File: src/rtl/cmp_pkg.sv
// cmp_pkg: shared types and sizing helpers for the time-multiplexed compare
// engine (cmp_slice_sched) and its comparator slice (cmp3_slice).
//   cmp_state_e : scheduler FSM states
//   cmp_res_t   : one-hot {lt, eq, gt} compare outcome, also the cascade carry
//   CMP_EQ      : "equal so far" value that seeds the cascade
//   num_chunks  : ceiling of operand width over slice width
package cmp_pkg;

  localparam int CMP_DATA_W  = 8;
  localparam int CMP_SLICE_W = 3;

  typedef enum logic [1:0] {
    IDLE = 2'd0,
    RUN  = 2'd1,
    DONE = 2'd2
  } cmp_state_e;

  typedef struct packed {
    logic lt;
    logic eq;
    logic gt;
  } cmp_res_t;

  localparam cmp_res_t CMP_EQ = '{lt: 1'b0, eq: 1'b1, gt: 1'b0};

  function automatic int num_chunks(input int data_w, input int slice_w);
    return (data_w + slice_w - 1) / slice_w;
  endfunction

endpackage

File: src/rtl/cmp3_slice.sv
// cmp3_slice: combinational SLICE_W-bit magnitude comparator with cascade.
// Chunks are fed least-significant first, so a more significant chunk that
// differs overrides whatever was carried in; equal chunks pass the carry.
// Ports:
//   a, b  : operand chunks
//   cin   : {lt, eq, gt} result of the less significant chunks
//   cout  : {lt, eq, gt} result including this chunk
module cmp3_slice
  import cmp_pkg::*;
#(
  parameter int SLICE_W = CMP_SLICE_W
) (
  input  logic [SLICE_W-1:0] a,
  input  logic [SLICE_W-1:0] b,
  input  cmp_res_t           cin,
  output cmp_res_t           cout
);

  always_comb begin
    cout = cin;
    if (a < b) begin
      cout = '{lt: 1'b1, eq: 1'b0, gt: 1'b0};
    end else if (a > b) begin
      cout = '{lt: 1'b0, eq: 1'b0, gt: 1'b1};
    end
  end

endmodule

File: src/rtl/cmp_slice_sched.sv
// cmp_slice_sched: two-requester magnitude compare engine built around one
// shared SLICE_W-bit comparator slice. A round-robin arbiter accepts one
// operand pair at a time; the FSM then walks the slice over the chunks,
// least significant first, and returns {lt, eq, gt} with the owner id over a
// valid/ready handshake.
// Ports:
//   clk, rst                      : clock, synchronous active-high reset
//   reqN_valid/ready/a/b (N=0,1)  : operand request channels
//   res_valid/ready               : result handshake
//   res_id                        : requester that owns the result
//   res_lt/res_eq/res_gt          : one-hot compare outcome (A vs B)
//   busy                          : high while a compare is in flight or held
// Build option:
//   CMP_SIGNED_EN : treat operands as two's complement (MSB inverted at latch)
module cmp_slice_sched
  import cmp_pkg::*;
#(
  parameter int DATA_W  = CMP_DATA_W,
  parameter int SLICE_W = CMP_SLICE_W
) (
  input  logic              clk,
  input  logic              rst,
  input  logic              req0_valid,
  output logic              req0_ready,
  input  logic [DATA_W-1:0] req0_a,
  input  logic [DATA_W-1:0] req0_b,
  input  logic              req1_valid,
  output logic              req1_ready,
  input  logic [DATA_W-1:0] req1_a,
  input  logic [DATA_W-1:0] req1_b,
  output logic              res_valid,
  input  logic              res_ready,
  output logic              res_id,
  output logic              res_lt,
  output logic              res_eq,
  output logic              res_gt,
  output logic              busy
);

  localparam int NUM_CHUNKS = num_chunks(DATA_W, SLICE_W);
  localparam int PAD_W      = NUM_CHUNKS * SLICE_W;
  localparam int PAD        = PAD_W - DATA_W;
  localparam int CIDX_W     = (NUM_CHUNKS > 1) ? $clog2(NUM_CHUNKS) : 1;
  localparam logic [CIDX_W-1:0] LAST_IDX = CIDX_W'(NUM_CHUNKS - 1);

  cmp_state_e        state;
  logic              last_grant;
  logic [CIDX_W-1:0] chunk_idx;
  cmp_res_t          carry;

  logic [PAD_W-1:0]  opa_p0;
  logic [PAD_W-1:0]  opb_p0;
  logic              own_p0;

  logic              gnt;
  logic              accept;
  logic [DATA_W-1:0] a_sel;
  logic [DATA_W-1:0] b_sel;
  logic [DATA_W-1:0] a_in;
  logic [DATA_W-1:0] b_in;
  logic [SLICE_W-1:0] a_chunk;
  logic [SLICE_W-1:0] b_chunk;
  cmp_res_t          slice_out;

  // Round-robin: on a tie the requester that did not win last time is granted.
  always_comb begin
    gnt = 1'b0;
    if (req0_valid && req1_valid) begin
      gnt = ~last_grant;
    end else if (req1_valid) begin
      gnt = 1'b1;
    end
  end

  assign req0_ready = (state == IDLE) && !rst && req0_valid && !gnt;
  assign req1_ready = (state == IDLE) && !rst && req1_valid &&  gnt;
  assign accept     = req0_ready || req1_ready;
  assign busy       = (state == RUN) || (state == DONE);

  assign a_sel = gnt ? req1_a : req0_a;
  assign b_sel = gnt ? req1_b : req0_b;

`ifdef CMP_SIGNED_EN
  // Flipping the sign bit maps two's complement order onto unsigned order.
  assign a_in = {~a_sel[DATA_W-1], a_sel[DATA_W-2:0]};
  assign b_in = {~b_sel[DATA_W-1], b_sel[DATA_W-2:0]};
`else
  assign a_in = a_sel;
  assign b_in = b_sel;
`endif

  // Stage p0: operands latched on accept, zero-padded at the LSB end so that
  // every chunk is a full slice wide.
  always_ff @(posedge clk) begin
    if (accept) begin
      opa_p0 <= PAD_W'(a_in) << PAD;
      opb_p0 <= PAD_W'(b_in) << PAD;
      own_p0 <= gnt;
    end
  end

  assign a_chunk = opa_p0[int'(chunk_idx) * SLICE_W +: SLICE_W];
  assign b_chunk = opb_p0[int'(chunk_idx) * SLICE_W +: SLICE_W];

  cmp3_slice #(
    .SLICE_W (SLICE_W)
  ) u_slice (
    .a    (a_chunk),
    .b    (b_chunk),
    .cin  (carry),
    .cout (slice_out)
  );

  // Stage p1: one chunk per RUN cycle, carry registered between passes.
  always_ff @(posedge clk) begin
    if (rst) begin
      state      <= IDLE;
      res_valid  <= 1'b0;
      res_id     <= 1'b0;
      res_lt     <= 1'b0;
      res_eq     <= 1'b1;
      res_gt     <= 1'b0;
      last_grant <= 1'b1;
      chunk_idx  <= '0;
      carry      <= CMP_EQ;
    end else begin
      case (state)
        IDLE: begin
          if (accept) begin
            last_grant <= gnt;
            chunk_idx  <= '0;
            carry      <= CMP_EQ;
            state      <= RUN;
          end
        end
        RUN: begin
          carry     <= slice_out;
          chunk_idx <= chunk_idx + CIDX_W'(1);
          if (chunk_idx == LAST_IDX) begin
            res_lt    <= slice_out.lt;
            res_eq    <= slice_out.eq;
            res_gt    <= slice_out.gt;
            res_id    <= own_p0;
            res_valid <= 1'b1;
            state     <= DONE;
          end
        end
        DONE: begin
          if (res_valid && res_ready) begin
            res_valid <= 1'b0;
            state     <= IDLE;
          end
        end
        default: state <= IDLE;
      endcase
    end
  end

endmodule

File: config.mk
export PLATFORM = ihp-sg13g2
export DESIGN_NAME = cmp_slice_sched
export DESIGN_NICKNAME = d
export VERILOG_FILES = /design/src/rtl/cmp_pkg.sv /design/src/rtl/cmp3_slice.sv /design/src/rtl/cmp_slice_sched.sv
export SDC_FILE = /design/constraint.sdc
export NUM_CORES = 1
export LEC_CHECK = 0
export ABC_CLOCK_PERIOD_IN_PS = 3900
export BUFFER_PORTS_ARGS = -buffer_cell sg13g2_buf_4
export CAP_MARGIN = 20
export CORE_MARGIN = 20
export CORE_UTILIZATION = 37
export CTS_BUF_LIST = sg13g2_buf_4 sg13g2_buf_8
export CTS_CLUSTER_DIAMETER = 50
export CTS_CLUSTER_SIZE = 4
export DETAILED_ROUTE_END_ITERATION = 10
export HOLD_SLACK_MARGIN = 0.06
export PLACE_DENSITY_LB_ADDON = 0.25
export SYNTH_ARGS = -nofsm -noshare
export SYNTH_HDL_FRONTEND = slang
export SYNTH_SLANG_ARGS = --single-unit
File: constraint.sdc
create_clock -name clk -period 3.9 [get_ports clk]
set_clock_uncertainty 0.2 [all_clocks]
set_input_delay 0.39 -clock clk [delete_from_list [all_inputs] [get_ports clk]]
set_output_delay 0.39 -clock clk [all_outputs]
set_load 0.05 [all_outputs]
# After elaboration in Yosys (flattened, before gate mapping)
# Cells that the tools add are included.
# classes
n_reduce_logical	19
add_sub_neg	1
n_mux	17
shift	2
mul	1
n_eq_ne	6
magnitude_cmp	2
bitwise	1
# op_table
cell	count
indexed part select 9 x 32 -> 3 bit	1
two-way mux 8 bit	2
two-way mux 3 bit	3
indexed part select 9 x 5 -> 3 bit	1
two-way mux 2 bit	4
logical AND 1 bit	7
case mux 2 bit (3 select lines)	1
case mux 3 bit (2 select lines)	1
AND reduction 2 bit	3
AND reduction 3 bit	2
== test 2 bit (second input constant)	2
multiplier 2 x 2 -> 4 bit (second input constant)	1
two-way mux 1 bit	4
!= test 2 x 1 -> 1 bit (second input constant)	2
case mux 2 bit (2 select lines)	1
nonzero test 2 bit	2
greater-than comparator 3 bit	1
< comparator 3 bit	1
adder 2 x 1 -> 2 bit (second input constant)	1
== test 2 x 1 -> 1 bit (second input constant)	1
zero test 1 bit	2
zero test 2 bit	1
logical OR 1 bit	2
!= test 2 bit (second input constant)	1
other kinds (2)	2
# totals
elab_cells	63
ff_bits	30
output_inout_bits	8
input_bits	37

# Logic depth before layout (Yosys ltp)
# Gate-level depths: netlist of run 1.
# logic_depth
ltp_word	7
mapped_depth	7
ltp_nobuf	6

# Modules after synthesis
# From an unflattened synthesis of run 1, not the netlist that was laid out.
# unflattened
cells_unflattened	163
hier_area_um2	3028.0
# by_module_without_submodules
mod	n_inst	cells_per_inst	seq_area_each_um2	area_per_inst_um2
cmp_slice_sched	1	147	1469.7	2864.8
cmp3_slice	1	16	0.0	163.2

# Least setup slack after synthesis of run 1
# No wires, ideal clock.
# synth_path
kind	input port to output port
start	in req0_valid
end	out req0_ready
n_path_buf	1
required_time_ns	3.310
t_arrival_ns	1.196
cell_stages	3
path_slack_ns	2.114
cell_sequence	a21oi_1 buf_1 nor3_1
# synth_between
elab_chain_cells	4
word_cells_on_any_way	5
cone_classes	1 x mux; 4 x reduce/logical
# synth_rtl
item	line_no	source
from (decl)	cmp_slice_sched.sv:23	input logic req0_valid,
logical AND 1 bit	cmp_slice_sched.sv:68	if (req0_valid && req1_valid) begin
two-way mux 1 bit	cmp_slice_sched.sv:68	
zero test 1 bit	cmp_slice_sched.sv:75	assign req0_ready = (state == IDLE) && !rst && req0_valid && !gnt;
logical AND 1 bit (*)	cmp_slice_sched.sv:75	
to (decl)	cmp_slice_sched.sv:24	output logic req0_ready,
# Mark *: on every way between the ends. The rest lies on a longest branch, timed or not.

# Worst setup path in the final report of run 1
# layout_path
start	in req1_valid
end	out req1_ready
# layout_between
elab_chain_cells	3
word_cells_on_any_way	5
cone_classes	2 x mux; 3 x reduce/logical
# layout_rtl
item	line_no	source
from (decl)	cmp_slice_sched.sv:27	input logic req1_valid,
two-way mux 1 bit or logical AND 1 bit (tied branches)	cmp_slice_sched.sv:70, cmp_slice_sched.sv:68	
two-way mux 1 bit	cmp_slice_sched.sv:68	
logical AND 1 bit (*)	cmp_slice_sched.sv:76	assign req1_ready = (state == IDLE) && !rst && req1_valid && gnt;
to (decl)	cmp_slice_sched.sv:28	output logic req1_ready,
# Marked as above.

==> results.yml, run 1 <==
timing:
  finalCriticalPeriod_ns: 1.73
  slew_violations: 0
  drv_fanout: 0
  hold_violations: 0
  rsz0062_at_grt: "no"
  worst_pin_slew_ns: 0.404
  max_freq_mhz: 578
  tns_ns: 0
  setup_violations: 0
  relSlewSlack_pct: 83.9
  worst_slack_ns: 2.17
  finalCritPeriodShare_pct: 44.3
  whs_ns: 0.0831
layout:
  drive_gt1_share_pct: 19.5
  num_antenna_cells: 0
  area_delta_synth_final_pct: 32.2
  fillers: 472
  fin_cells: 282
  nNetsFinal: 319
synthesis:
  synthesis.area_per_instance_um2: 15.6
  syn_area_um2: 3040
  synthTopCellsByCount: "dfrbpq_1 (30), a21oi_1 (27), nor2b_1 (25), o21ai_1 (25), nand2_1 (24)"
  synth_top_area_share_pct: 48.4
  synthFlopType: "dfrbpq_1"
  synthSimpleGateAreaFrac_pct: 21.3
  ys_ff_latch: 30
  synth_most_common_cell: "dfrbpq_1"
  yosysSeqAreaShare_pct: 48.4
  netlist_instances: 195
  ys_warn_count: 1
  synthMuxAreaShare_pct: 4.18
  synth_area_leaders: "dfrbpq_1 (48%), a21oi_1 (8.1%), nor2b_1 (7.5%)"
  synth_compound_area_share_pct: 20.1
  yosysTopAreaCell: "dfrbpq_1"
  synth_cell_type_count: 24
  synth_xor_area_share_pct: 1.43
  synth_comb_area_leader: "simple AND/OR/NAND/NOR gates"
worst_setup_path:
  worstSetupPathType: "input port to output pin"
  cp-start-kind: "input port"
  reg2regPathDepth: 7
  critical_path_required_ns: 3.31
  critPathMaxFanout: 8
  cp.arrival_ns: 1.14
  end_kind: "output pin"
  r2r_slack_ns: 2.21
clock_network:
  post-cts-setup-buffer-count: 0
  clkLatencyLatePin_ns: 0.22
  ctsResizeCount: 0
  cts_made_buffers: 9
  cts_sinks: 30
  root_buffer: "buf_4"
  postCtsHoldBufs: 0
  path_clk_slew_ns: 0.04
  htree_levels: 3
  cts_tree: "built"
  cts_buffer_depth: 2
drt:
  drc: 0
  ant_nets: 0
  vias: 1443
  first_pass_iters: 4
  drt_wl_total_mm: 5.64
  drt_iter0_drc: 58
  via_per_inst: 5.12
  post_drt_wl_per_cell_um: 20.0
pwr:
  leakage_nw: 259
  p_sw_w: 0.000161
  power_frac_comb_pct: 18.0
  internal_power_w: 0.000620
  powerDensity_nw_per_um2: 194
  pwr-share-seq_pct: 61.6
  ir_drop_uv: 1840
  switching_share_pct: 20.6
  power.share.clock_pct: 20.4
floorplan:
  io_pins: 45
  num_rows: 23
  core-area_um2: 7850
  fp.dieW_um: 131
  start_util_pct: 38.7
  die_h_um: 131
  dieArea_um2: 17100
  taps: 0
placed_design:
  io_buffers: 44
  detailed_place_hpwl_mm: 4.59
  place_ws_ns: 2.00
  place_congestion: 0.512
  placed_cells: 271
global_routing:
  overflow: 0
  use_metal2_pct: 12.7
  grt.busiest_layer: "Metal2"
  use_metal3_pct: 7.58
  first_global_vias: 1609
  gr-usage-metal4_pct: 0
  track_usage_pct: 4.91
  antenna_found_initial: 0
  grt_start_max_net_pins: 9
  grt_pass1_wl_mm: 9.30
worst_hold_path:
  whs_path_depth: 2
  hold_class: "flip-flop to flip-flop"
status:
  status: "completed"
run:
  cap_violations: 0
per-layer routing:
metal   routed length (µm)  vias to the layer above  part of all wire [%]
Metal1                   -                      836                     -
Metal3                2450                        6                    43
Metal2                3150                      601                    56
Metal4                  39                        0                  0.69
Metal5                   0                        -                     0
power groups by stage:
| stage | clock network, W | logic, W | registers [W] |
|---|---|---|---|
| finish | 0.000159 | 0.000141 | 0.000481 |
| global route | 0.000179 | 0.000158 | 0.000484 |
| CTS | 0.000165 | 0.000141 | 0.000481 |
| detailed placement | 0 | 0.000140 | 0.000486 |
| global placement | 0 | 0.000139 | 0.000485 |
| floorplan | 0 | 0.000101 | 0.000480 |
sequential cells by signal, summed over array words and instances (netlist names), 2 cells and up:
| register | count |
|---|---|
| carry | 3 |
| opa_p0 | 8 |
| chunk_idx | 2 |
| state | 2 |
| opb_p0 | 8 |
worst paths after layout:
kind | from | endpoint
setup / recovery | req1_valid | req1_ready
hold / removal | opb_p0[8] | opb_p0[8]
setup reg to reg | chunk_idx[0] | res_lt
hold reg to reg | opb_p0[8] | opb_p0[8]
stage by stage:
stage	instance area [µm²]	util, %	power [W]
after floorplan	3250	-	0.000581
after global placement	3880	49.4	0.000624
after detailed placement	3880	49.4	0.000626
after CTS	4020	51.2	0.000787
after global routing	4020	51.2	0.000821
final	4020	51.2	0.000781
critical path, cell delays in order:
cell,delay [ns]
buf_4,0.07
inv_1,0.04
a21oi_1,0.32
and2_1,0.19
buf_4,0.14
cells by family after synthesis:
kind of cell           Yosys count
AO/OA/AOI/OAI                   64
XOR/XNOR                         3
AND/OR/NAND/NOR                 75
buffers and inverters           15
multiplexers                     7
other                            1
flip-flops                      30
cells in the final DEF (no fill, tap or decap):
master | Yosys | routed
buf_4 | 0 | 53
dfrbpq_1 | 30 | 30
tiehi | 1 | 30
a21oi_1 | 27 | 27
o21ai_1 | 25 | 25
nor2b_1 | 25 | 25
nand2_1 | 24 | 24
buf_1 | 9 | 14
a22oi_1 | 8 | 8
nand2b_1 | 7 | 7
mux2_1 | 7 | 7
inv_1 | 4 | 6
nor2_1 | 6 | 6
and2_1 | 3 | 3
nand3_1 | 3 | 3
xnor2_1 | 3 | 3
a21o_1 | 3 | 3
nor3_1 | 2 | 2
nor2b_2 | 1 | 1
nor3_2 | 1 | 1
a221oi_1 | 1 | 1
nor4_1 | 1 | 1
or3_1 | 1 | 1
nand3b_1 | 1 | 1
layout make-up:
type | count | area, µm² | area share (%)
tie cells | 30 | 218 | 5.42
flip-flops and latches | 30 | 1470 | 36.6
inverters | 4 | 21.8 | 0.542
repair buffers | 58 | 740 | 18.4
multi-input cells | 149 | 1430 | 35.5
clock buffers | 9 | 131 | 3.25
clock inverters | 2 | 10.9 | 0.271
Note: power is estimated with default switching activity, not from simulation.
==> run 2, diff against run 1 <==
--- a/config.mk
+++ b/config.mk
@@ -5,7 +5,8 @@
 export SDC_FILE = /design/constraint.sdc
 export NUM_CORES = 1
 export LEC_CHECK = 0
-export ABC_CLOCK_PERIOD_IN_PS = 3900
+export ABC_AREA = 1
+export ABC_CLOCK_PERIOD_IN_PS = 1400
 export BUFFER_PORTS_ARGS = -buffer_cell sg13g2_buf_4
 export CAP_MARGIN = 20
 export CORE_MARGIN = 20
==> constraint.sdc (replaced) <==
create_clock -name clk -period 1.4 [get_ports clk]
set_clock_uncertainty 0.2 [all_clocks]
set_input_delay 0.14 -clock clk [delete_from_list [all_inputs] [get_ports clk]]
set_output_delay 0.14 -clock clk [all_outputs]
set_load 0.05 [all_outputs]
==> results.yml, run 2 <==
floorplan:
  taps: 0
  start_util_pct: 38.3
  die_h_um: 130
  io_pins: 45
  num_rows: 23
  dieArea_um2: 16900
  core-area_um2: 7800
  fp.dieW_um: 130
clock_network:
  htree_levels: 3
  cts_tree: "built"
  postCtsHoldBufs: 36
  cts_sinks: 30
  path_clk_slew_ns: 0.04
  clkLatencyLatePin_ns: 0.22
  cts_buffer_depth: 2
  root_buffer: "buf_4"
  cts_made_buffers: 9
layout:
  fillers: 417
  final_common_cell: "buf_4"
  fin_cells: 348
  reg_top3: "opa_p0 x8, opb_p0 x8, carry x3"
  num_antenna_cells: 0
  multi_input_area_um2: 1330
  final_cell_mix: "buf_4 (53), dlygate4sd3_1 (36), nand2_1 (33), a21oi_1 (32), tiehi (30)"
  nNetsFinal: 385
  drive_gt1_share_pct: 21.6
  area_delta_synth_final_pct: 57.4
  regArea_um2: 1470
drt:
  drt_iter0_drc: 72
  drc: 0
  ant_nets: 0
  via_per_inst: 4.84
  first_pass_iters: 4
  vias: 1686
  drt_wl_total_mm: 6.65
  post_drt_wl_per_cell_um: 19.1
timing:
  max_freq_mhz: 748
  finalCriticalPeriod_ns: 1.34
  hold_violations: 1
  worst_pin_slew_ns: 0.206
  rsz0062_at_grt: "yes"
  finalCritPeriodShare_pct: 95.5
  drv_fanout: 0
  relSlewSlack_pct: 91.8
  tns_ns: 0
  slew_violations: 0
  setup_violations: 0
  whs_ns: -0.00160
worst_setup_path:
  critical_path_required_ns: 1.30
  worstSetupPathType: "input port to flip-flop"
  cp.arrival_ns: 1.23
  reg2regPathDepth: 9
  critPathMaxFanout: 8
  cp_cell_sequence: "buf_4, dlygate4sd3_1, nor4_2, inv_2, nand2_2, buf_8, buf_2, nor2_1, a21oi_1"
  cpPeakStageDelay_ns: 0.41
  crit_slowest_cell: "dlygate4sd3_1"
  end_kind: "flip-flop"
  cp-start-kind: "input port"
status:
  violations: "hold timing"
  status: "complete, but fails checks"
worst_hold_path:
  whs_path_depth: 5
  hold_class: "input port to flip-flop"
synthesis:
  yosysTopAreaCell: "dfrbpq_1"
  synth_cell_type_count: 22
  synth_area_leaders: "dfrbpq_1 (49%), a21oi_1 (9.7%), nand2_1 (8.0%)"
  ys_warn_count: 1
  syn_area_um2: 2990
  ys_ff_latch: 30
  synthFlopType: "dfrbpq_1"
  synthTopCellsByCount: "nand2_1 (33), a21oi_1 (32), dfrbpq_1 (30)"
  synth_most_common_cell: "nand2_1"
  yosysSeqAreaShare_pct: 49.1
  synth_top_area_share_pct: 49.1
  synthesis.area_per_instance_um2: 14.1
  netlist_instances: 212
pwr:
  leakage_nw: 232
  powerDensity_nw_per_um2: 486
  ir_drop_uv: 7030
global_routing:
  grt_pass1_wl_mm: 10.5
  antenna_found_initial: 0
  first_global_vias: 1727
  track_usage_pct: 5.59
  grt_start_max_net_pins: 9
  overflow: 0
placed_design:
  place_congestion: 0.529
  io_buffers: 44
  placed_cells: 294
  detailed_place_hpwl_mm: 4.81
run:
  cap_violations: 0
[run 2: cell count changes in the layout (fill, tap and decap cells not counted), moves of 4 or more]
| cell | delta |
|---|---|
| dlygate4sd3_1 | +36 |
| nor2b_1 | -21 |
| nor2_1 | +17 |
| inv_1 | +14 |
| nand2b_1 | +10 |
| nand2_1 | +9 |
| a22oi_1 | -8 |
| mux2_1 | -7 |
| a21oi_1 | +5 |
| buf_2 | +5 |
| nor2_2 | +5 |
| nand2_2 | +4 |
[run 2: through the flow]
stage / utilization [%] / hold slack (ns) / worst slack [ns] / power (W) / instance area [µm²]
2_1_floorplan: - / 0.0705 / -0.0562 / 0.00163 / 3200
3_3_place_gp: 50.2 / 0.0900 / 0.0651 / 0.00178 / 3920
3_5_place_dp: 50.2 / 0.0906 / 0.0212 / 0.00179 / 3920
4_1_cts: 59.5 / 0.0309 / 0.00365 / 0.00229 / 4640
5_1_grt: 60.4 / -0.00275 / -0.00656 / 0.00240 / 4710
6_report: 60.4 / -0.00160 / 0.0624 / 0.00229 / 4710
[run 2: worst max-delay path: cells and delay by family]
kind,cells,cell delay (ns)
AO/OA/AOI/OAI,1,0.06
AND/OR/NAND/NOR,3,0.29
buffers and inverters,5,0.73
[run 2: path summary, 6_finish.rpt]
check	startpoint	end	slack [ns]
max reg2reg	chunk_idx[0]	carry[0]	0.08
min reg2reg	own_p0	res_id	0.09
min	req1_valid	own_p0	-0.002
max	rst	opa_p0[6]	0.06
[run 2: final cells by class]
class                      instances  share of cell area, %
clock inverter                     2                  0.231
tie                               30                   4.62
clock buffer                       9                   2.77
inverter                          21                   2.77
timing repair buffer             103                   30.1
sequential                        30                   31.2
multi-input combinational        153                   28.2
[run 2: repair_timing]
action	in CTS	in global routing
setup endpoints to repair	0	21
hold endpoints to repair	26	2
setup buffers	0	7
gates resized for setup	0	6
[run 2: kinds of logic after synthesis]
kind of cell	share of synthesized area (%)
flip-flops	49.1
AO/OA/AOI/OAI	17.9
AND/OR/NAND/NOR	26.3
buffers and inverters	6.43
other	0.243
[run 2: routing by layer]
metal	routed length [µm]	part of all wire (%)	global-route usage (%)
Metal3	2570	39	7.82
Metal4	116	1.7	0.194
Metal2	3960	60	15.4
Metal5	0	0	0
[run 2: power breakdown]
| group | switching (W) | internal [W] |
|---|---|---|
| sequential | 0.0000507 | 0.00130 |
| clock | 0.000199 | 0.000239 |
| combinational | 0.000246 | 0.000255 |
==> run 3, diff against run 2 <==
--- a/config.mk
+++ b/config.mk
@@ -5,7 +5,7 @@
 export SDC_FILE = /design/constraint.sdc
 export NUM_CORES = 1
 export LEC_CHECK = 0
-export ABC_AREA = 1
+export ABC_AREA = 0
 export ABC_CLOCK_PERIOD_IN_PS = 1400
 export BUFFER_PORTS_ARGS = -buffer_cell sg13g2_buf_4
 export CAP_MARGIN = 20
@@ -15,6 +15,7 @@
 export CTS_CLUSTER_DIAMETER = 50
 export CTS_CLUSTER_SIZE = 4
 export DETAILED_ROUTE_END_ITERATION = 10
+export GPL_TIMING_DRIVEN = 0
 export HOLD_SLACK_MARGIN = 0.06
 export PLACE_DENSITY_LB_ADDON = 0.25
 export SYNTH_ARGS = -nofsm -noshare
==> results.yml, run 3 (synthesized netlist as in run 1, its figures left out) <==
status:
  status: "complete, but fails checks"
  violations: "setup timing"
global_routing:
  grt_start_max_net_pins: 9
  first_global_vias: 1833
  antenna_found_initial: 0
  track_usage_pct: 6.13
  grt_pass1_wl_mm: 11.6
  overflow: 0
placed_design:
  io_buffers: 43
  place_ws_ns: -0.330
  detailed_place_hpwl_mm: 5.05
  place_congestion: 0.509
  place_area_um2: 3940
drt:
  drc: 0
  post_drt_wl_per_cell_um: 21.2
  ant_nets: 0
  drt_wl_total_mm: 7.24
  vias: 1731
  first_pass_iters: 4
  drt_iter0_drc: 92
  via_per_inst: 5.08
worst_setup_path:
  worstSetupPathType: "flip-flop to flip-flop"
  cp-start-kind: "flip-flop"
  cp_cell_sequence: "buf_8, buf_16, mux2_1, a22oi_1, buf_1, a21o_1, a21oi_2, or3_1, a21oi_1"
  cp.arrival_ns: 1.41
  cpPeakStageDelay_ns: 0.21
  critPathMaxFanout: 4
  end_kind: "flip-flop"
  crit_slowest_cell: "dfrbpq_2"
  critical_path_required_ns: 1.30
layout:
  regArea_um2: 1470
  postLayoutCellArea_um2: 4920
  num_antenna_cells: 0
  reg_top3: "opa_p0 x8, opb_p0 x8, carry x3"
  area_delta_synth_final_pct: 62.0
  drive_gt1_share_pct: 21.1
  final_cell_mix: "buf_4 (53), dlygate4sd3_1 (37), tiehi (30), dfrbpq_1 (29), buf_1 (26)"
  final_common_cell: "buf_4"
  final_util_pct: 62.7
  fillers: 400
  nNetsFinal: 378
  multi_input_area_um2: 1470
floorplan:
  num_rows: 23
  io_pins: 45
  core-area_um2: 7850
  dieArea_um2: 17100
  fp.dieW_um: 131
  die_h_um: 131
  taps: 0
  start_util_pct: 38.7
run:
  cap_violations: 0
pwr:
  internal_power_w: 0.00184
  power_frac_comb_pct: 23.6
  switching_share_pct: 21.6
  ir_drop_uv: 7660
  p_sw_w: 0.000506
  leakage_nw: 225
  pwr-share-seq_pct: 57.2
  powerDensity_nw_per_um2: 476
  power.share.clock_pct: 19.2
  power_w: 0.00234
timing:
  slew_violations: 0
  whs_ns: 0.0878
  drv_fanout: 0
  hold_violations: 0
  finalCriticalPeriod_ns: 1.51
  worst_slack_ns: -0.111
  rsz0062_at_grt: "yes"
  setup_violations: 6
  max_freq_mhz: 662
  worst_pin_slew_ns: 0.196
  relSlewSlack_pct: 92.2
  finalCritPeriodShare_pct: 108
worst_hold_path:
  hold_class: "flip-flop to flip-flop"
clock_network:
  root_buffer: "buf_4"
  cts_sinks: 30
  cts_buffer_depth: 2
  path_clk_slew_ns: 0.04
  cts_made_buffers: 9
  cts_tree: "built"
  htree_levels: 3
  clkLatencyLatePin_ns: 0.22
-- run 3: path summary, 6_finish.rpt --
path	cells past startpoint	start	slack, ns	end
worst min register to register	2	opa_p0[1]	0.09	opa_p0[1]
worst min-delay path	2	opa_p0[1]	0.09	opa_p0[1]
worst max register to register	9	chunk_idx[0]	-0.11	res_gt
worst max-delay path	9	chunk_idx[0]	-0.11	res_gt
-- run 3: per-stage QoR --
stage               setup TNS, ns  std cells
finish                     -0.474        341
CTS                        -0.186        340
global route               -0.988        341
detailed placement          -2.19        276
floorplan                       0        224
global placement           -0.542        267
-- run 3: power groups by stage --
| stage | combinational (W) | clock [W] | sequential [W] |
|---|---|---|---|
| final | 0.000553 | 0.000449 | 0.00134 |
| after global routing | 0.000609 | 0.000494 | 0.00135 |
| after detailed placement | 0.000409 | 0 | 0.00135 |
| after global placement | 0.000394 | 0 | 0.00135 |
| after CTS | 0.000533 | 0.000462 | 0.00134 |
| after floorplan | 0.000281 | 0 | 0.00134 |
-- run 3: worst max-delay path, delay by kind of cell, from the launching register on --
family	cells	cell delay (ns)
AOI/OAI and AO/OA	4	0.40
buffers and inverters	3	0.25
DFF	1	0.21
muxes	1	0.16
and+or+nand+nor	1	0.17
-- run 3: metal layers --
layer | share of wire, % | vias to the layer above | wire [µm] | track usage, %
Metal1 | - | 956 | - | -
Metal2 | 59 | 754 | 4270 | 17.1
Metal3 | 40 | 21 | 2900 | 8.61
Metal4 | 1.0 | 0 | 73 | 0
Metal5 | 0 | - | 0 | 0
-- run 3: final cells by class --
type                    instances  area share, %
clock buffers                   9           2.65
clock inverters                 2          0.221
repair buffers                106           30.2
tie cells                      30           4.42
multi-input cells             149           29.8
inverters                       4          0.442
plain buffers                  11           2.32
flip-flops and latches         30           29.9
-- run 3: timing repair --
action,CTS,global route
setup endpoints to repair,10,23
gates resized for setup,11,8
hold buffers,37,0
setup buffers,16,1
hold endpoints to repair,25,0
pin swaps,16,1
